$ cat config.mk
export PLATFORM = ihp-sg13g2
export DESIGN_NAME = ser_deshift
export DESIGN_NICKNAME = d
export VERILOG_FILES = /design/src/rtl/ser_deshift.sv
export SDC_FILE = /design/constraint.sdc
export NUM_CORES = 1
export LEC_CHECK = 0
export ABC_CLOCK_PERIOD_IN_PS = 1300
export CORE_MARGIN = 20
export CORE_UTILIZATION = 35
export DETAILED_ROUTE_END_ITERATION = 7
export DONT_BUFFER_PORTS = 1
export PLACE_DENSITY_LB_ADDON = 0.08
export SLEW_MARGIN = 10
export SYNTH_ARGS = -nofsm -noshare
export SYNTH_HDL_FRONTEND = slang
export SYNTH_SLANG_ARGS = --single-unit
$ cat constraint.sdc
create_clock -name clk -period 1.3 [get_ports clk]
set_clock_uncertainty 0.05 [all_clocks]
set_input_delay 0.195 -clock clk [delete_from_list [all_inputs] [get_ports clk]]
set_output_delay 0.195 -clock clk [all_outputs]
set_load 0.01 [all_outputs]
$ cat src/rtl/ser_deshift.sv
// ser_deshift: serial-in/parallel-out frame receiver.
// Collects N strobed bits starting at a start-of-frame marker, MSB-first or
// LSB-first per frame. Completed words land in a one-deep holding register
// presented on a valid/ready interface, with sticky overrun and a one-cycle
// pulse when a frame is aborted by an early start-of-frame.
module ser_deshift #(
    parameter int N = 8
) (
    input  logic         clk,
    input  logic         rst,
    input  logic         sin,
    input  logic         sin_vld,
    input  logic         sin_sof,
    input  logic         dir,
    output logic [N-1:0] q,
    output logic         q_vld,
    input  logic         q_rdy,
    output logic         busy,
    output logic         ovr,
    input  logic         ovr_clr,
    output logic         sof_err
);

    localparam int CW = $clog2(N + 1);

    typedef enum logic {
        IDLE  = 1'b0,
        SHIFT = 1'b1
    } state_t;

    state_t         state_q;
    logic [N-1:0]   sh_q;
    logic [N-1:0]   sh_d;
    logic [N-1:0]   sh_base;
    logic [CW-1:0]  cnt_q;
    logic           dir_q;
    logic           dir_use;
    logic [N-1:0]   word_q;
    logic           q_vld_q;
    logic           ovr_q;
    logic           sof_err_q;
    logic           word_done;
    logic           q_free;

    // Shifted value for the bit on the line; a SOF bit (or the first bit out
    // of IDLE) is shifted into a cleared register using the freshly sampled dir.
    always_comb begin
        sh_base   = (state_q == IDLE || sin_sof) ? '0 : sh_q;
        dir_use   = sin_sof ? dir : dir_q;
        sh_d      = dir_use ? {sin, sh_base[N-1:1]} : {sh_base[N-2:0], sin};
        word_done = (state_q == SHIFT) && sin_vld && !sin_sof
                    && (cnt_q == CW'(N - 1));
        q_free    = !q_vld_q || q_rdy;
    end

    // Frame FSM, holding register, handshake and error flags.
    always_ff @(posedge clk) begin
        if (!rst) begin
            state_q   <= IDLE;
            sh_q      <= '0;
            cnt_q     <= '0;
            dir_q     <= 1'b0;
            word_q    <= '0;
            q_vld_q   <= 1'b0;
            ovr_q     <= 1'b0;
            sof_err_q <= 1'b0;
        end else begin
            sof_err_q <= 1'b0;

            if (sin_vld) begin
                case (state_q)
                    IDLE: begin
                        // Bits without SOF while idle are dropped.
                        if (sin_sof) begin
                            sh_q    <= sh_d;
                            dir_q   <= dir;
                            cnt_q   <= CW'(1);
                            state_q <= SHIFT;
                        end
                    end
                    SHIFT: begin
                        if (sin_sof) begin
                            // Early SOF: abandon the partial word, restart here.
                            sh_q      <= sh_d;
                            dir_q     <= dir;
                            cnt_q     <= CW'(1);
                            sof_err_q <= 1'b1;
                        end else if (word_done) begin
                            sh_q    <= sh_d;
                            cnt_q   <= '0;
                            state_q <= IDLE;
                        end else begin
                            sh_q  <= sh_d;
                            cnt_q <= cnt_q + CW'(1);
                        end
                    end
                endcase
            end

            // A finished word loads q only if the slot is empty or being
            // drained this cycle; otherwise it is dropped and q is kept.
            if (word_done) begin
                if (q_free) begin
                    word_q  <= sh_d;
                    q_vld_q <= 1'b1;
                end
            end else if (q_vld_q && q_rdy) begin
                q_vld_q <= 1'b0;
            end

            // Overrun is sticky; a new overrun beats a simultaneous clear.
            if (word_done && !q_free) begin
                ovr_q <= 1'b1;
            end else if (ovr_clr) begin
                ovr_q <= 1'b0;
            end
        end
    end

    assign q       = word_q;
    assign q_vld   = q_vld_q;
    assign busy    = (state_q == SHIFT);
    assign ovr     = ovr_q;
    assign sof_err = sof_err_q;

endmodule

$ cat ihp-sg13g2_excerpts/config.mk
# Excerpt of ihp-sg13g2/config.mk
# The design's config.mk overrides what is set with ?=.
export DONT_USE_CELLS += \
sg13g2_lgcp_1 \
sg13g2_sighold \
sg13g2_slgcp_1 \
sg13g2_dfrbp_2
export MIN_ROUTING_LAYER    ?= Metal2
export MAX_ROUTING_LAYER    ?= Metal5
$ cat ihp-sg13g2_excerpts/tech.lef
# Excerpt of ihp-sg13g2/lef/sg13g2_tech.lef
LAYER Metal1
  TYPE ROUTING ;
  DIRECTION HORIZONTAL ;
  PITCH 0.42 ;
  WIDTH 0.16 ;
END Metal1
LAYER Metal2
  TYPE ROUTING ;
  DIRECTION VERTICAL ;
  PITCH 0.48 ;
  WIDTH 0.20 ;
END Metal2
LAYER Metal3
  TYPE ROUTING ;
  DIRECTION HORIZONTAL ;
  PITCH 0.42 ;
  WIDTH 0.20 ;
END Metal3
LAYER Metal4
  TYPE ROUTING ;
  DIRECTION VERTICAL ;
  PITCH 0.48 ;
  WIDTH 0.20 ;
END Metal4
LAYER Metal5
  TYPE ROUTING ;
  DIRECTION HORIZONTAL ;
  PITCH 0.42 ;
  WIDTH 0.20 ;
END Metal5
# Excerpt of ihp-sg13g2/lef/sg13g2_stdcell.lef
SITE CoreSite
  CLASS CORE ;
  SIZE 0.48 BY 3.78 ;
END CoreSite
$ cat ihp-sg13g2_excerpts/setRC.tcl
# Excerpt of ihp-sg13g2/setRC.tcl
# kohm/um and pF/um, for estimates until the routed wires are extracted.
set_layer_rc -layer Metal2 -resistance 2.53519E-03 -capacitance 1.69121E-04
set_layer_rc -layer Metal3 -resistance 1.54329E-03 -capacitance 1.82832E-04
set_layer_rc -layer Metal4 -resistance 6.31424E-04 -capacitance 1.66454E-04
set_layer_rc -layer Metal5 -resistance 6.84051E-04 -capacitance 8.57431E-05
set_wire_rc -signal -resistance 2.07259E-03 -capacitance 1.73072E-04
set_wire_rc -clock -resistance 2.48603E-03 -capacitance 1.44812E-04
$ cat ihp-sg13g2_excerpts/cells.lib
/* An excerpt, not the whole library; the values are those that the flow read. Cells: for some kinds
   of gate, the type with the most total area after synthesis of run 1. It also covers part of the
   worst setup path after synthesis of run 1. Delay tables are given for some arcs of that path.
   Other cells, attributes and tables are omitted. */
/* ihp-sg13g2/lib/sg13g2_stdcell_typ_1p20V_25C.lib */
library (sg13g2_stdcell_typ_1p20V_25C) {
  delay_model : table_lookup;
  capacitive_load_unit (1,pf);
  leakage_power_unit : "1pW";
  time_unit : "1ns";
  voltage_unit : "1V";
  input_threshold_pct_fall : 50;
  input_threshold_pct_rise : 50;
  nom_temperature : 25;
  nom_voltage : 1.2;
  output_threshold_pct_fall : 50;
  output_threshold_pct_rise : 50;
  slew_lower_threshold_pct_fall : 20;
  slew_lower_threshold_pct_rise : 20;
  slew_upper_threshold_pct_fall : 80;
  slew_upper_threshold_pct_rise : 80;
  operating_conditions (sg13g2_stdcell_typ_1p20V_25C) {
    process : 1;
    temperature : 25;
    voltage : 1.2;
  }
  lu_table_template (TIMING_DELAY_7x7ds1) {
    variable_1 : input_net_transition;
    variable_2 : total_output_net_capacitance;
  }
  cell (sg13g2_a21oi_1) {
    area : 9.072;
    cell_leakage_power : 114.477;
    pin (Y) {
      direction : "output";
      function : "!((A1*A2)+B1)";
      max_capacitance : 0.3;
      timing () {
        related_pin : "A1";
        timing_sense : negative_unate;
        timing_type : combinational;
        cell_rise (TIMING_DELAY_7x7ds1) {
          index_1 ("0.0186, 0.0966, 0.174, 0.3294, 0.6408, 1.263, 2.5074");
          index_2 ("0.001, 0.0234, 0.039, 0.0648, 0.108, 0.18, 0.3");
          values ( \
            "0.0469102, 0.178703, 0.268736, 0.417645, 0.666346, 1.08112, 1.77306", \
            "0.0726478, 0.211162, 0.301619, 0.450773, 0.700058, 1.11469, 1.80719", \
            "0.0867366, 0.238452, 0.33006, 0.479457, 0.728737, 1.14493, 1.8359", \
            "0.104241, 0.286579, 0.384197, 0.536899, 0.787412, 1.20277, 1.8944", \
            "0.123357, 0.362764, 0.476565, 0.644055, 0.90416, 1.32262, 2.015", \
            "0.142695, 0.469674, 0.613915, 0.814119, 1.10644, 1.5496, 2.25152", \
            "0.167298, 0.610371, 0.806202, 1.06678, 1.42268, 1.93598, 2.69387" \
          );
        }
      }
    }
    pin (A1) {
      direction : "input";
      capacitance : 0.00301392;
    }
    pin (A2) {
      direction : "input";
      capacitance : 0.00304949;
    }
    pin (B1) {
      direction : "input";
      capacitance : 0.00287829;
    }
  }
  cell (sg13g2_buf_8) {
    area : 23.5872;
    pin (X) {
      direction : "output";
      function : "A";
      max_capacitance : 2.4;
      timing () {
        related_pin : "A";
        timing_sense : positive_unate;
        timing_type : combinational;
        cell_rise (TIMING_DELAY_7x7ds1) {
          index_1 ("0.0186, 0.0966, 0.174, 0.3294, 0.6408, 1.263, 2.5074");
          index_2 ("0.001, 0.1872, 0.312, 0.5184, 0.864, 1.44, 2.4");
          values ( \
            "0.0558704, 0.128711, 0.172578, 0.244419, 0.365035, 0.565099, 0.898737", \
            "0.0936785, 0.167695, 0.211413, 0.283443, 0.403843, 0.604508, 0.938082", \
            "0.118276, 0.194256, 0.23788, 0.309986, 0.430223, 0.630608, 0.964049", \
            "0.153844, 0.234287, 0.277558, 0.348997, 0.468887, 0.668695, 1.00243", \
            "0.202884, 0.292883, 0.335451, 0.406911, 0.526009, 0.725633, 1.05896", \
            "0.269509, 0.377137, 0.419155, 0.489546, 0.608051, 0.806617, 1.13888", \
            "0.359444, 0.487487, 0.536873, 0.606497, 0.725066, 0.923544, 1.25452" \
          );
        }
      }
    }
    pin (A) {
      direction : "input";
      capacitance : 0.00856578;
    }
  }
  cell (sg13g2_dfrbpq_1) {
    area : 48.9888;
    cell_leakage_power : 510.516;
    pin (Q) {
      direction : "output";
      function : "IQ";
      max_capacitance : 0.3;
    }
    pin (CLK) {
      direction : "input";
      capacitance : 0.00276968;
    }
    pin (D) {
      direction : "input";
      capacitance : 0.00141962;
    }
    pin (RESET_B) {
      direction : "input";
      capacitance : 0.00508666;
    }
    ff (IQ,IQN) {
      clear : "RESET_B'";
      clocked_on : "CLK";
      next_state : "D";
    }
  }
  cell (sg13g2_mux2_1) {
    area : 18.144;
    cell_leakage_power : 246.339;
    pin (X) {
      direction : "output";
      function : "(!S*A0)+(S*A1)";
      max_capacitance : 0.3;
    }
    pin (A0) {
      direction : "input";
      capacitance : 0.00278055;
    }
    pin (A1) {
      direction : "input";
      capacitance : 0.00288461;
    }
    pin (S) {
      direction : "input";
      capacitance : 0.00505031;
    }
  }
  cell (sg13g2_nand3_1) {
    area : 9.072;
    cell_leakage_power : 87.1848;
    pin (Y) {
      direction : "output";
      function : "!(A*B*C)";
      max_capacitance : 0.3;
    }
    pin (A) {
      direction : "input";
      capacitance : 0.00287977;
    }
    pin (B) {
      direction : "input";
      capacitance : 0.00300949;
    }
    pin (C) {
      direction : "input";
      capacitance : 0.00297917;
    }
  }
  cell (sg13g2_nand3b_1) {
    area : 12.7008;
    pin (Y) {
      direction : "output";
      function : "!(!A_N*B*C)";
      max_capacitance : 0.3;
      timing () {
        related_pin : "A_N";
        timing_sense : positive_unate;
        timing_type : combinational;
        cell_fall (TIMING_DELAY_7x7ds1) {
          index_1 ("0.0186, 0.0966, 0.174, 0.3294, 0.6408, 1.263, 2.5074");
          index_2 ("0.001, 0.0234, 0.039, 0.0648, 0.108, 0.18, 0.3");
          values ( \
            "0.0761481, 0.214057, 0.307378, 0.461502, 0.71923, 1.14883, 1.86472", \
            "0.107709, 0.245637, 0.339225, 0.493611, 0.751407, 1.18122, 1.89755", \
            "0.127132, 0.265134, 0.35891, 0.513288, 0.772956, 1.2013, 1.91731", \
            "0.155041, 0.292877, 0.386609, 0.541097, 0.799201, 1.22905, 1.94541", \
            "0.192686, 0.330485, 0.424028, 0.578499, 0.836764, 1.26663, 1.98261", \
            "0.239366, 0.381156, 0.473999, 0.627672, 0.88559, 1.31557, 2.03175", \
            "0.293573, 0.447047, 0.540555, 0.693723, 0.950757, 1.38022, 2.09688" \
          );
        }
      }
    }
    pin (A_N) {
      direction : "input";
      capacitance : 0.00222256;
    }
    pin (B) {
      direction : "input";
      capacitance : 0.00297309;
    }
    pin (C) {
      direction : "input";
      capacitance : 0.00298984;
    }
  }
}
Word level (Yosys, flattened, before mapping)
Cells that the tools add are included.
Widths: inputs -> output; s select.
{"block": "totals", "word_cells": 47, "in_bits": 8, "ff_bits": 25}
{"block": "classes", "n_eq_ne": 3, "n_bitwise": 1, "addsub": 1, "mux": 18, "n_reduce_logical": 16}
{"operator": "$mux 8", "n": 3}
{"operator": "$pmux 8 s2", "n": 1}
{"operator": "$mux 4", "n": 3}
{"operator": "$mux 1", "n": 9}
{"operator": "$pmux 4 s2", "n": 1}
{"operator": "$reduce_and 2->1", "n": 3}
{"operator": "$logic_and 1x1->1", "n": 5}
{"operator": "$add 4x1->4 const B", "n": 1}
{"operator": "$eq 4x3->1 const B", "n": 1}
{"operator": "$reduce_bool 2->1", "n": 2}
{"operator": "$logic_not 1->1", "n": 3}
{"operator": "$reduce_and 3->1", "n": 1}
{"operator": "$logic_or 1x1->1", "n": 2}
{"operator": "$ne 2x1->1 const B", "n": 1}
{"operator": "$ne 2x2->1 const B", "n": 1}
{"operator": "$pmux 1 s2", "n": 1}
{"operator": "$not 1->1", "n": 1}

Depth between registers and ports, before layout
Gate-level depths: netlist of run 1.
{"block": "depth", "ltp_word": 6, "depth_mapped": 6, "depth_no_buf": 4}

Least setup slack after synthesis of run 1
OpenSTA, ideal clock, no wires.
{"block": "synth_path", "path_kind": "input to register", "from": "input port sin_sof", "to": "register word_q[3], in the netlist q[3]", "path_slack_ns": 0.218, "stages": 6, "arrival_time_ns": 0.906, "setup_ns": 0.126, "path_buffers": 2, "cell_sequence": "buf_16 nand3b_1 nor4_2 buf_8 nand3_1 a21oi_1"}
{"block": "synth_between", "elab_chain_cells": 4, "elab_cells_between_ends": 8}
{"item": "start: declaration", "line": "13", "rtl": "input logic sin_sof,"}
{"item": "$logic_not 1->1", "line": "51", "rtl": "word_done = (state_q == SHIFT) && sin_vld && !sin_sof"}
{"item": "$logic_and 1x1->1", "line": "51"}
{"item": "$logic_and 1x1->1", "line": "52", "rtl": "&& (cnt_q == CW'(N - 1));"}
{"item": "$reduce_and 2->1 (no line)"}
{"item": "end signal: assignment", "line": "63", "rtl": "word_q <= '0;"}
{"item": "end signal: assignment", "line": "104", "rtl": "word_q <= sh_d;"}
{"item": "end: declaration", "line": "38", "rtl": "logic [N-1:0] word_q;"}
Parallel ways exist; a longest one is shown, timed or not.
A chain may end at the register's enable or synchronous reset.

Worst setup path after layout of run 1
{"block": "layout_path", "from": "register state_q, in the netlist busy", "to": "register word_q[5], in the netlist q[5]"}
{"block": "layout_between", "elab_chain_cells": 4, "elab_cells_between_ends": 8}
{"item": "start: declaration", "line": "31", "rtl": "state_t state_q;"}
{"item": "start signal: assignment", "line": "59", "rtl": "state_q <= IDLE;"}
{"item": "start signal: assignment", "line": "78", "rtl": "state_q <= SHIFT;"}
{"item": "start signal: assignment", "line": "91", "rtl": "state_q <= IDLE;"}
{"item": "$not 1->1 or $logic_and 1x1->1 (tied branches)"}
{"item": "$logic_or 1x1->1 or $logic_and 1x1->1 (tied branches)", "line": "48, 51"}
{"item": "$mux 8 or $logic_and 1x1->1 (tied branches)", "line": "48, 52"}
{"item": "$mux 8 or $reduce_and 2->1 (tied branches)"}
Parallel ways exist; a longest one is shown, timed or not.

Use of the excerpt's cells after synthesis of run 1
{"cell_type": "dfrbpq_1", "n": 25, "area_um2": 1224.7}
{"cell_type": "a21oi_1", "n": 16, "area_um2": 145.2}
{"cell_type": "mux2_1", "n": 8, "area_um2": 145.2}
{"cell_type": "nand3_1", "n": 15, "area_um2": 136.1}
{"cell_type": "buf_8", "n": 1, "area_um2": 23.6}
{"cell_type": "nand3b_1", "n": 1, "area_um2": 12.7}
{"cell_type": "types not in the excerpt (18)", "n": 68, "area_um2": 616.7}
{"cell_type": "total", "n": 134, "area_um2": 2304.1}

Worst setup path after synthesis of run 1, arc by arc
OpenSTA, ideal clock, no wires.
{"block": "synth_launch", "path_kind": "input to register", "input_arrival_ns": 0.1950}
{"cell_type": "buf_16", "arc": "A -> X", "edge_in_out": "fall -> fall", "in_slew_ns": 0.0000, "load_pF": 0.0331, "cell_delay_ns": 0.0600}
{"cell_type": "nand3b_1", "arc": "A_N -> Y", "edge_in_out": "fall -> fall", "in_slew_ns": 0.0216, "load_pF": 0.0112, "cell_delay_ns": 0.1400}
{"cell_type": "nor4_2", "arc": "D -> Y", "edge_in_out": "fall -> rise", "in_slew_ns": 0.1255, "load_pF": 0.0226, "cell_delay_ns": 0.2264}
{"cell_type": "buf_8", "arc": "A -> X", "edge_in_out": "rise -> rise", "in_slew_ns": 0.2539, "load_pF": 0.0295, "cell_delay_ns": 0.1485}
{"cell_type": "nand3_1", "arc": "B -> Y", "edge_in_out": "rise -> fall", "in_slew_ns": 0.0388, "load_pF": 0.0030, "cell_delay_ns": 0.0726}
{"cell_type": "a21oi_1", "arc": "A1 -> Y", "edge_in_out": "fall -> rise", "in_slew_ns": 0.0605, "load_pF": 0.0014, "cell_delay_ns": 0.0632}
{"block": "synth_capture", "arrival_time_ns": 0.9057, "required_ns": 1.1238, "path_slack_ns": 0.2180}

==> impl_results.md, run 1 <==
- Power Density: 558 nW/µm²
- IO Port Bufs: 0
- Routed wire per std cell: 22.8 µm
- Synth Register Bits: 25
- Net count reported at finish: 179
- Rel. slew slack: 0.919
- CTS tree: done
- Min cycle time layout: 1.16 ns
- R2r startpoint: busy$_SDFFE_PN0P_
- Vias/cell: 5.73
- Core region area: 6100 µm²
- GRT Resource Usage Total: 0.0400
- # Taps: 0
- Design area: 2560 µm²
- PostCTS Resize Cnt: 0
- Post-Syn Area: 2300 µm²
- Vias in the first global route: 1025
- Arr. time, crit path: 1.18 ns
- Post-synthesis sequential area ratio: 0.532
- Detailed placement HPWL: 3120 µm
- FP Rows: 20
- Syn Area/Cell: 17.2 µm²
- Clock H-tree levels: 2
- Max-fanout violation count: 0
- Grt total ovfl: 0
- Setup TNS: 0 ns
- Pin count of the biggest net entering global routing: 11
- GPL Wtd Cong: 0.491
- Syn. warnings: 1
- Area of the multi-input gates: 922 µm²
- Fraction of layout cells with a size suffix above 1: 0.0465
- Clock Latency Late Sink: 0.19 ns
- Worst Setup Start Kind: flop
- Die X: 121 µm
- Reg clk slew, reported paths: 0.05 ns
- Die H: 121 µm
- Worst Path Required: 1.32 ns
- Most frequent cell after synthesis: dfrbpq_1
- DR WL Metal4: 50 µm
- Power Total: 0.00143 W
- Synth Flop Type: dfrbpq_1
- Min-delay worst type: in2reg
- Via count: 985
- CP startpoint: busy$_SDFFE_PN0P_
- Antenna cells: 0
- Critical path fanouts, max: 8
- Clock sink count: 25
- Yosys cell types: 24
- Buf/Inv on CP: 2
- Max Cap Viol: 0
- Fin crit share: 0.896
- Max Fclk: 0.859 GHz
- Area contributors post-synth: dfrbpq_1 53%, a21oi_1 6.3%, mux2_1 6.3%
- Outcome: finished, final reports clean
- Worst Hold Launch: sin_vld
- Slowest stage cell on the critical path: dfrbpq_1
- Crit Path Category: reg2reg
- Fin. Hold Viols: 0
- Cell Chain, Critical Path: nand3b_1 -> nor4_2 -> buf_2 -> buf_1 -> nand3_1 -> a21oi_1
- Metal2 WL: 1960 µm
- Register area: 1220 µm²
- Cell count along the critical path: 6
- Worst setup EP type: flop
- Share of the synthesized area in the top cell type: 0.532
- DRT Wirelength: 3920 µm
- Synth Instances: 134
- P_leak: 227 nW
- Max Slew Vio Count: 0
- Starting Density: 0.378
- Peak supply drop: 2980 µV
- FILL cells: 385
- DRT antenna net count: 0
- First-pass DRT Iterations: 4
- Critical path's top delay family: simple AND/OR/NAND/NOR gates
- Total die area: 14700 µm²
- Largest area contributor in the netlist: dfrbpq_1
- R2r worst-path depth: 6
- Top cells by count, synth: 25 x dfrbpq_1, 16 x a21oi_1, 15 x nand3_1, 11 x nand2_1
- RSZ-0062 raised after global routing: no
- I/O pin count: 20
- Slowest stage delay, CP: 0.19 ns
- Final setup violating endpoints: 0
- P&R area growth vs syn: 10.9%
- Slew @ Worst Pin: 0.204 ns
- DRT iter0 DRCs: 47
- Clock root buffer: buf_4
- Worst hold stages: 1
- First-pass GRT wire length: 6240 µm
- Clock buffer depth: 2
- Antenna violations before repair: 0
- TritonCTS buffer count: 5
- Routed length on Metal3: 1910 µm
- DRC viols: 0
- Placed cell areas: 2440 µm²
-- per-layer routing --
metal   vias to the layer above  GRT usage  part of all wire
Metal1                      531          -                 -
Metal2                      444     0.0948              0.50
Metal3                       10     0.0683              0.49
Metal4                        0          0             0.013
Metal5                        -          0                 0
-- logic make-up (layout without fill, tap and decap cells) --
group           after synthesis  in the layout  synth area share
other cells                   1             25           0.00315
simple gates                 58             58             0.226
compound gates               27             27             0.111
buf+inv                      15             29            0.0654
mux                           8              8            0.0630
flops                        25             25             0.532
-- repair_timing --
item                                    4_1_cts  5_1_grt
endpoints found under the setup margin        0        6
setup buffers                                 0        3
hold buffers                                  0        0
-- sequential cells by signal, summed over array words and instances (netlist names) --
register,flops
sof_err,1
dir_q,1
cnt_q,4
sh_q,8
ovr,1
q,8
busy,1
q_vld,1
-- cell type report --
type / instances / area share
Inverter: 8 / 0.0170
Sequential cell: 25 / 0.479
Clock buffer: 5 / 0.0284
Tie cell: 25 / 0.0710
Multi-Input combinational cell: 93 / 0.361
Timing Repair Buffer: 13 / 0.0376
Clock inverter: 3 / 0.00639
-- stage by stage --
step	cells	hold WS [ns]	setup slack (ns)	util
2_1_floorplan	158	0.196	0.218	-
5_1_grt	172	0.0147	0.0278	0.419
4_1_cts	169	0.0225	0.0394	0.415
6_report	172	0.0255	0.135	0.419
3_3_place_gp	161	0.213	0.119	0.401
3_5_place_dp	161	0.213	0.0393	0.401
-- cells in the final DEF (no fill, tap or decap) --
cell type,instances
a21o_1,1
a21oi_1,16
a22oi_1,4
and2_1,2
and3_1,2
buf_1,12
buf_2,1
buf_4,5
dfrbpq_1,25
inv_1,11
mux2_1,8
nand2_1,11
nand2b_1,7
nand3_1,15
nand3b_1,1
nor2_1,7
nor2b_1,4
nor2b_2,1
nor3_1,6
nor4_2,1
o21ai_1,6
or2_1,1
tiehi,25
-- report_power, final --
group	total [W]	switching, W	internal (W)
Clock	0.000308	0.000158	0.000149
Sequential	0.00106	0.00000554	0.00105
Combinational	0.0000630	0.0000412	0.0000218
Total	0.00143	0.000205	0.00122
-- worst paths after layout --
| kind | end | slack [ns] |
|---|---|---|
| hold / removal | cnt_q[3]$_SDFFE_PN0P_ | 0.03 |
| setup / recovery | q[5]$_SDFFE_PN0P_ | 0.14 |
| setup reg to reg | q[5]$_SDFFE_PN0P_ | 0.14 |
| hold reg to reg | cnt_q[3]$_SDFFE_PN0P_ | 0.23 |
Power figures use the tool's default switching activity.
==> run 2: changes to the inputs <==
==> constraint.sdc (replaced) <==
create_clock -name clk -period 1.3 [get_ports clk]
set_clock_uncertainty 0.05 [all_clocks]
set_input_delay 0.065 -clock clk [delete_from_list [all_inputs] [get_ports clk]]
set_output_delay 0.065 -clock clk [all_outputs]
set_load 0.01 [all_outputs]
==> run 2 against run 1 <==
Combinational power up 19%. Global-route usage up 0.15 points. Final area up 4.4%. Die area unchanged. Highest routed layer is now Metal3.
==> impl_results.md, run 2 (same netlist as run 1, synthesis figures left out) <==
- Outcome: finished, final reports clean (unchanged)
- P&R area growth vs syn: 15.8% (was 10.9%)
- First-pass GRT wire length: 6620 µm (was 6240 µm)
- P_leak: 217 nW (was 227 nW)
- Reg2reg setup slack: 0.12 ns (was 0.14 ns)
- DRT Wirelength: 4030 µm (was 3920 µm)
- Reg-to-Reg End: cnt_q[3]$_SDFFE_PN0P_ (was q[5]$_SDFFE_PN0P_)
- Clock root buffer: buf_4 (unchanged)
- Grt total ovfl: 0 (unchanged)
- Starting Density: 0.378 (unchanged)
- Reg clk slew, reported paths: 0.05 ns (about the same)
- TritonCTS buffer count: 5 (unchanged)
- Min cycle time layout: 1.18 ns (was 1.16 ns)
- Clock buffer depth: 2 (unchanged)
- R2r worst-path depth: 5 (was 6)
- Worst setup EP type: flop (unchanged)
- I/O pin count: 20 (unchanged)
- Max Cap Viol: 0 (unchanged)
- Slew @ Worst Pin: 0.230 ns (was 0.204 ns)
- GRT Metal2 Usage: 0.103 (was 0.0948)
- Metal3 Usage GRT: 0.0670 (was 0.0683)
- Clock H-tree levels: 2 (unchanged)
- Detailed placement HPWL: 3070 µm (was 3120 µm)
- GRT Resource Usage Total: 0.0415 (was 0.0400)
- DRC viols: 0 (unchanged)
- Setup TNS: 0 ns (unchanged)
- Busiest layer in global routing: Metal2 (unchanged)
- Inst Count DP: 161 (unchanged)
- Vias/cell: 5.46 (was 5.73)
- FP Rows: 20 (unchanged)
- Power Total: 0.00144 W (was 0.00143 W)
- Register area: 1220 µm² (unchanged)
- Area of the multi-input gates: 922 µm² (unchanged)
- Arr. time, crit path: 1.21 ns (was 1.18 ns)
- Fin. Hold Viols: 0 (unchanged)
- Peak supply drop: 5700 µV (was 2980 µV)
- Most frequent cells in the layout: 25 x dfrbpq_1, 25 x tiehi, 16 x a21oi_1 (unchanged)
- Max Fclk: 0.851 GHz (was 0.859 GHz)
- Clock Latency Late Sink: 0.19 ns (about the same)
- Vias in the first global route: 1047 (was 1025)
- Fin crit share: 0.904 (was 0.896)
- Final setup violating endpoints: 0 (unchanged)
- IO Port Bufs: 0 (unchanged)
- Via count: 982 (was 985)
- GPL Wtd Cong: 0.496 (was 0.491)
- Setup WS post-layout: 0.124 ns (was 0.135 ns)
- Worst Hold Launch: rst (was sin_vld)
- Worst Path Required: 1.33 ns (was 1.32 ns)
- DRT antenna net count: 0 (unchanged)
- Antenna violations before repair: 0 (unchanged)
- Worst hold stages: 2 (was 1)
- R2r startpoint: busy$_SDFFE_PN0P_ (unchanged)
- CTS tree: done (unchanged)
- Max Slew Vio Count: 0 (unchanged)
- Worst Setup Start Kind: flop (unchanged)
- Power Density: 541 nW/µm² (was 558 nW/µm²)
- Antenna cells: 0 (unchanged)
- Clock sink count: 25 (unchanged)
- Worst hold endpoint: sh_q[2]$_SDFFE_PN0P_ (was cnt_q[3]$_SDFFE_PN0P_)
- FILL cells: 397 (was 385)
- Net count reported at finish: 187 (was 179)
- Pre-CTS setup slack: 0.0516 ns (was 0.0393 ns)
- GR Util Metal4: 0 (unchanged)
- DRT iter0 DRCs: 27 (was 47)
- Crit Path Category: reg2reg (unchanged)
- Min-delay worst type: in2reg (unchanged)
- Rel. slew slack: 0.908 (was 0.919)
- Post-Layout Cell Count: 180 (was 172)
- Total die area: 14700 µm² (unchanged)
- Max-fanout violation count: 0 (unchanged)
- # Taps: 0 (unchanged)
- Routed wire per std cell: 22.4 µm (was 22.8 µm)
- Layout Utilization: 0.438 (was 0.419)
- Die X: 121 µm (unchanged)
- Fraction of layout cells with a size suffix above 1: 0.0444 (was 0.0465)
- First-pass DRT Iterations: 4 (unchanged)
- Core region area: 6100 µm² (unchanged)
- Critical path fanouts, max: 6 (was 8)
- Die H: 121 µm (unchanged)
- Pin count of the biggest net entering global routing: 9 (was 11)
-- run 2: changes by cell type in the layout (fill, tap and decap cells not counted) --
cell	change
buf_1	+2
dlygate4sd3_1	+6
-- run 2: power by group --
part | internal [W] | switching, W | total [W]
clock network | 0.000149 | 0.000164 | 0.000313
logic | 0.0000302 | 0.0000444 | 0.0000747
registers | 0.00105 | 0.00000529 | 0.00106
-- run 2: critical path: stages, from the launching register on --
cell	delay (ns)
dfrbpq_1	0.19
buf_2	0.12
and3_1	0.15
a21o_1	0.11
a21oi_1	0.06
dlygate4sd3_1	0.38
-- run 2: worst max-delay path by stage --
stage | start | to | cells past startpoint
after detailed placement | cnt_q[1]$_SDFFE_PN0P_ | q[5]$_SDFFE_PN0P_ | 5
after floorplan | busy$_SDFFE_PN0P_ | q[3]$_SDFFE_PN0P_ | 5
after global routing | busy$_SDFFE_PN0P_ | q[6]$_SDFFE_PN0P_ | 5
final | busy$_SDFFE_PN0P_ | cnt_q[3]$_SDFFE_PN0P_ | 5
after global placement | cnt_q[1]$_SDFFE_PN0P_ | q[5]$_SDFFE_PN0P_ | 5
after CTS | cnt_q[1]$_SDFFE_PN0P_ | q[5]$_SDFFE_PN0P_ | 5
-- run 2: area by class of cell --
| class | count | share of cell area |
|---|---|---|
| clock buffers | 5 | 0.0272 |
| multi-input cells | 93 | 0.345 |
| clock inverters | 3 | 0.00612 |
| inverters | 8 | 0.0163 |
| flip-flops and latches | 25 | 0.459 |
| tie cells | 25 | 0.0680 |
| repair buffers | 21 | 0.0782 |
-- run 2: metrics by stage --
stage	hold WS (ns)	area, µm²
final	0.00481	2670
after global routing	0.00844	2670
after CTS	0.000985	2630
after detailed placement	0.102	2440
after global placement	0.101	2440
after floorplan	0.0858	2480
-- run 2: routing by layer --
metal | vias to the layer above | wire, µm
Metal1 | 547 | -
Metal2 | 435 | 2130
Metal3 | 0 | 1900
Metal4 | 0 | 0
Metal5 | - | 0
-- run 2: what timing repair did --
| action | 4_1_cts | 5_1_grt |
|---|---|---|
| hold buffers | 6 | 0 |
| setup endpoints to repair | 0 | 7 |
| gates resized for setup | 0 | 1 |
| endpoints found under the hold margin | 10 | 0 |
| setup buffers | 0 | 5 |
==> run 3: changes to the inputs <==
--- a/config.mk
+++ b/config.mk
@@ -7,7 +7,7 @@
 export LEC_CHECK = 0
 export ABC_CLOCK_PERIOD_IN_PS = 1300
 export CORE_MARGIN = 20
-export CORE_UTILIZATION = 35
+export CORE_UTILIZATION = 53
 export DETAILED_ROUTE_END_ITERATION = 7
 export DONT_BUFFER_PORTS = 1
 export PLACE_DENSITY_LB_ADDON = 0.08
==> run 3 against run 2 <==
Sequential power barely moved. Clock-buffer cell count did not move. Fmax fell by 1.8%. Final area rose by 1.3%. Critical endpoint is now busy$_SDFFE_PN0P_. Highest routed layer is now Metal4.
==> impl_results.md, run 3 (same netlist as run 1, synthesis figures left out) <==
- R2r worst-path depth: 5 (unchanged)
- Worst Setup Start Kind: flop (unchanged)
- Die X: 106 µm (was 121 µm)
- Fraction of layout cells with a size suffix above 1: 0.0546 (was 0.0444)
- Die H: 106 µm (was 121 µm)
- Clock sink count: 25 (unchanged)
- Clock buffer depth: 2 (unchanged)
- Max Slew Vio Count: 0 (unchanged)
- Worst setup EP type: flop (unchanged)
- Max-fanout violation count: 0 (unchanged)
- Critical path fanouts, max: 5 (was 6)
- Rel. slew slack: 0.920 (was 0.908)
- First-pass DRT Iterations: 4 (unchanged)
- I/O pin count: 20 (unchanged)
- Arr. time, crit path: 1.25 ns (was 1.21 ns)
- GPL Wtd Cong: 0.506 (was 0.496)
- Via count: 1054 (was 982)
- Slowest stage delay, CP: 0.38 ns (about the same)
- Outcome: finished, final reports clean (unchanged)
- Slowest stage cell on the critical path: dlygate4sd3_1 (unchanged)
- # Taps: 0 (unchanged)
- GRT Resource Usage Total: 0.0550 (was 0.0415)
- First-pass GRT wire length: 6590 µm (was 6620 µm)
- Metal2 WL: 1970 µm (was 2130 µm)
- Total die area: 11200 µm² (was 14700 µm²)
- Reg2reg setup slack: 0.10 ns (was 0.12 ns)
- DRT Wirelength: 3920 µm (was 4030 µm)
- Worst Hold Launch: sin_vld (was rst)
- Peak supply drop: 3040 µV (was 5700 µV)
- Antenna cells: 0 (unchanged)
- TritonCTS buffer count: 5 (unchanged)
- Net count reported at finish: 190 (was 187)
- Worst hold endpoint: cnt_q[2]$_SDFFE_PN0P_ (was sh_q[2]$_SDFFE_PN0P_)
- Pin count of the biggest net entering global routing: 9 (unchanged)
- P_leak: 90.8 nW (was 217 nW)
- Min cycle time layout: 1.20 ns (was 1.18 ns)
- Starting Density: 0.579 (was 0.378)
- IO Port Bufs: 0 (unchanged)
- Most frequent cells in the layout: 25 x dfrbpq_1, 25 x tiehi, 16 x a21oi_1 (unchanged)
- Cell Chain, Critical Path: nand2_1 -> nor3_1 -> o21ai_1 -> and2_1 -> dlygate4sd3_1 (was buf_2 -> and3_1 -> a21o_1 -> a21oi_1 -> dlygate4sd3_1)
- Antenna violations before repair: 0 (unchanged)
- Vias/cell: 5.76 (was 5.46)
- Slew @ Worst Pin: 0.201 ns (was 0.230 ns)
- Core region area: 3980 µm² (was 6100 µm²)
- Power Density: 509 nW/µm² (was 541 nW/µm²)
- Setup WS post-layout: 0.102 ns (was 0.124 ns)
- Pre-CTS setup slack: 0.152 ns (was 0.0516 ns)
- Detailed placement HPWL: 2870 µm (was 3070 µm)
- Min-delay worst type: in2reg (unchanged)
- Clock Latency Late Sink: 0.21 ns (was 0.19 ns)
- DR WL Metal4: 109 µm (was 0 µm)
- FP Rows: 16 (was 20)
- DRT antenna net count: 0 (unchanged)
- Setup TNS: 0 ns (unchanged)
- Clock root buffer: buf_2 (was buf_4)
- Max Cap Viol: 0 (unchanged)
- CTS tree: done (unchanged)
- DRC viols: 0 (unchanged)
- Fin. Hold Viols: 0 (unchanged)
- RSZ-0062 raised after global routing: no
- Vias in the first global route: 1105 (was 1047)
- Max Fclk: 0.835 GHz (was 0.851 GHz)
- Final setup violating endpoints: 0 (unchanged)
- Worst hold stages: 3 (was 2)
- Worst Path Required: 1.35 ns (was 1.33 ns)
- Clock H-tree levels: 2 (unchanged)
- Hold Slack: 0.0308 ns (was 0.00481 ns)
- R2r startpoint: cnt_q[1]$_SDFFE_PN0P_ (was busy$_SDFFE_PN0P_)
- Reg-to-Reg End: busy$_SDFFE_PN0P_ (was cnt_q[3]$_SDFFE_PN0P_)
- DRT iter0 DRCs: 68 (was 27)
- Routed wire per std cell: 21.4 µm (was 22.4 µm)
- Fin crit share: 0.921 (was 0.904)
- Layout Utilization: 0.680 (was 0.438)
- Reg clk slew, reported paths: 0.07 ns (was 0.05 ns)
- Crit Path Category: reg2reg (unchanged)
- Grt total ovfl: 0 (unchanged)
- P&R area growth vs syn: 17.3% (was 15.8%)
- Routed length on Metal3: 1840 µm (was 1900 µm)
## run 3: worst max-delay path by stage
stage,start,to,slack [ns],cells past startpoint
5_1_grt,busy$_SDFFE_PN0P_,cnt_q[3]$_SDFFE_PN0P_,0.03,5
6_report,cnt_q[1]$_SDFFE_PN0P_,busy$_SDFFE_PN0P_,0.10,5
2_1_floorplan,busy$_SDFFE_PN0P_,q[3]$_SDFFE_PN0P_,0.23,5
3_3_place_gp,busy$_SDFFE_PN0P_,sh_q[3]$_SDFFE_PN0P_,0.20,5
3_5_place_dp,cnt_q[1]$_SDFFE_PN0P_,q[2]$_SDFFE_PN0P_,0.15,5
4_1_cts,busy$_SDFFE_PN0P_,cnt_q[3]$_SDFFE_PN0P_,0.03,5
## run 3: area by class of cell
class	instances	area, µm²
Tie cell	25	181
Sequential cell	25	1220
Multi-Input combinational cell	93	922
Inverter	8	43.5
Timing Repair Buffer	24	270
Clock inverter	3	16.3
Fill cell	197	1270
Clock buffer	5	45.4
## run 3: where the power goes
part | total, W | switching, W | internal (W)
Combinational | 0.0000838 | 0.0000466 | 0.0000371
Sequential | 0.00105 | 0.00000515 | 0.00104
Clock | 0.000246 | 0.000162 | 0.0000843
## run 3: critical path: cells and delay by family, from the launching register on
kind,cells,cell delay [ns]
AO/OA/AOI/OAI,1,0.08
flip-flops,1,0.24
AND/OR/NAND/NOR,3,0.35
buffers and inverters,1,0.38
## run 3: through the flow
stage	cell area, µm²	total power [W]	cells
CTS	2670	0.00138	179
floorplan	2480	0.00113	158
detailed placement	2450	0.00113	161
global route	2700	0.00143	183
global placement	2450	0.00113	161
finish	2700	0.00138	183
## run 3: metal layers
metal,part of all wire,vias to the layer above,global-route usage
Metal1,-,551,-
Metal2,0.50,481,0.134
Metal3,0.47,22,0.0899
Metal4,0.028,0,0.00177
Metal5,0,-,0
## run 3: timing repair
item,CTS,global route
endpoints found under the setup margin,0,2
setup buffers,0,4
endpoints found under the hold margin,13,0
hold buffers,10,0
resized for setup,0,1
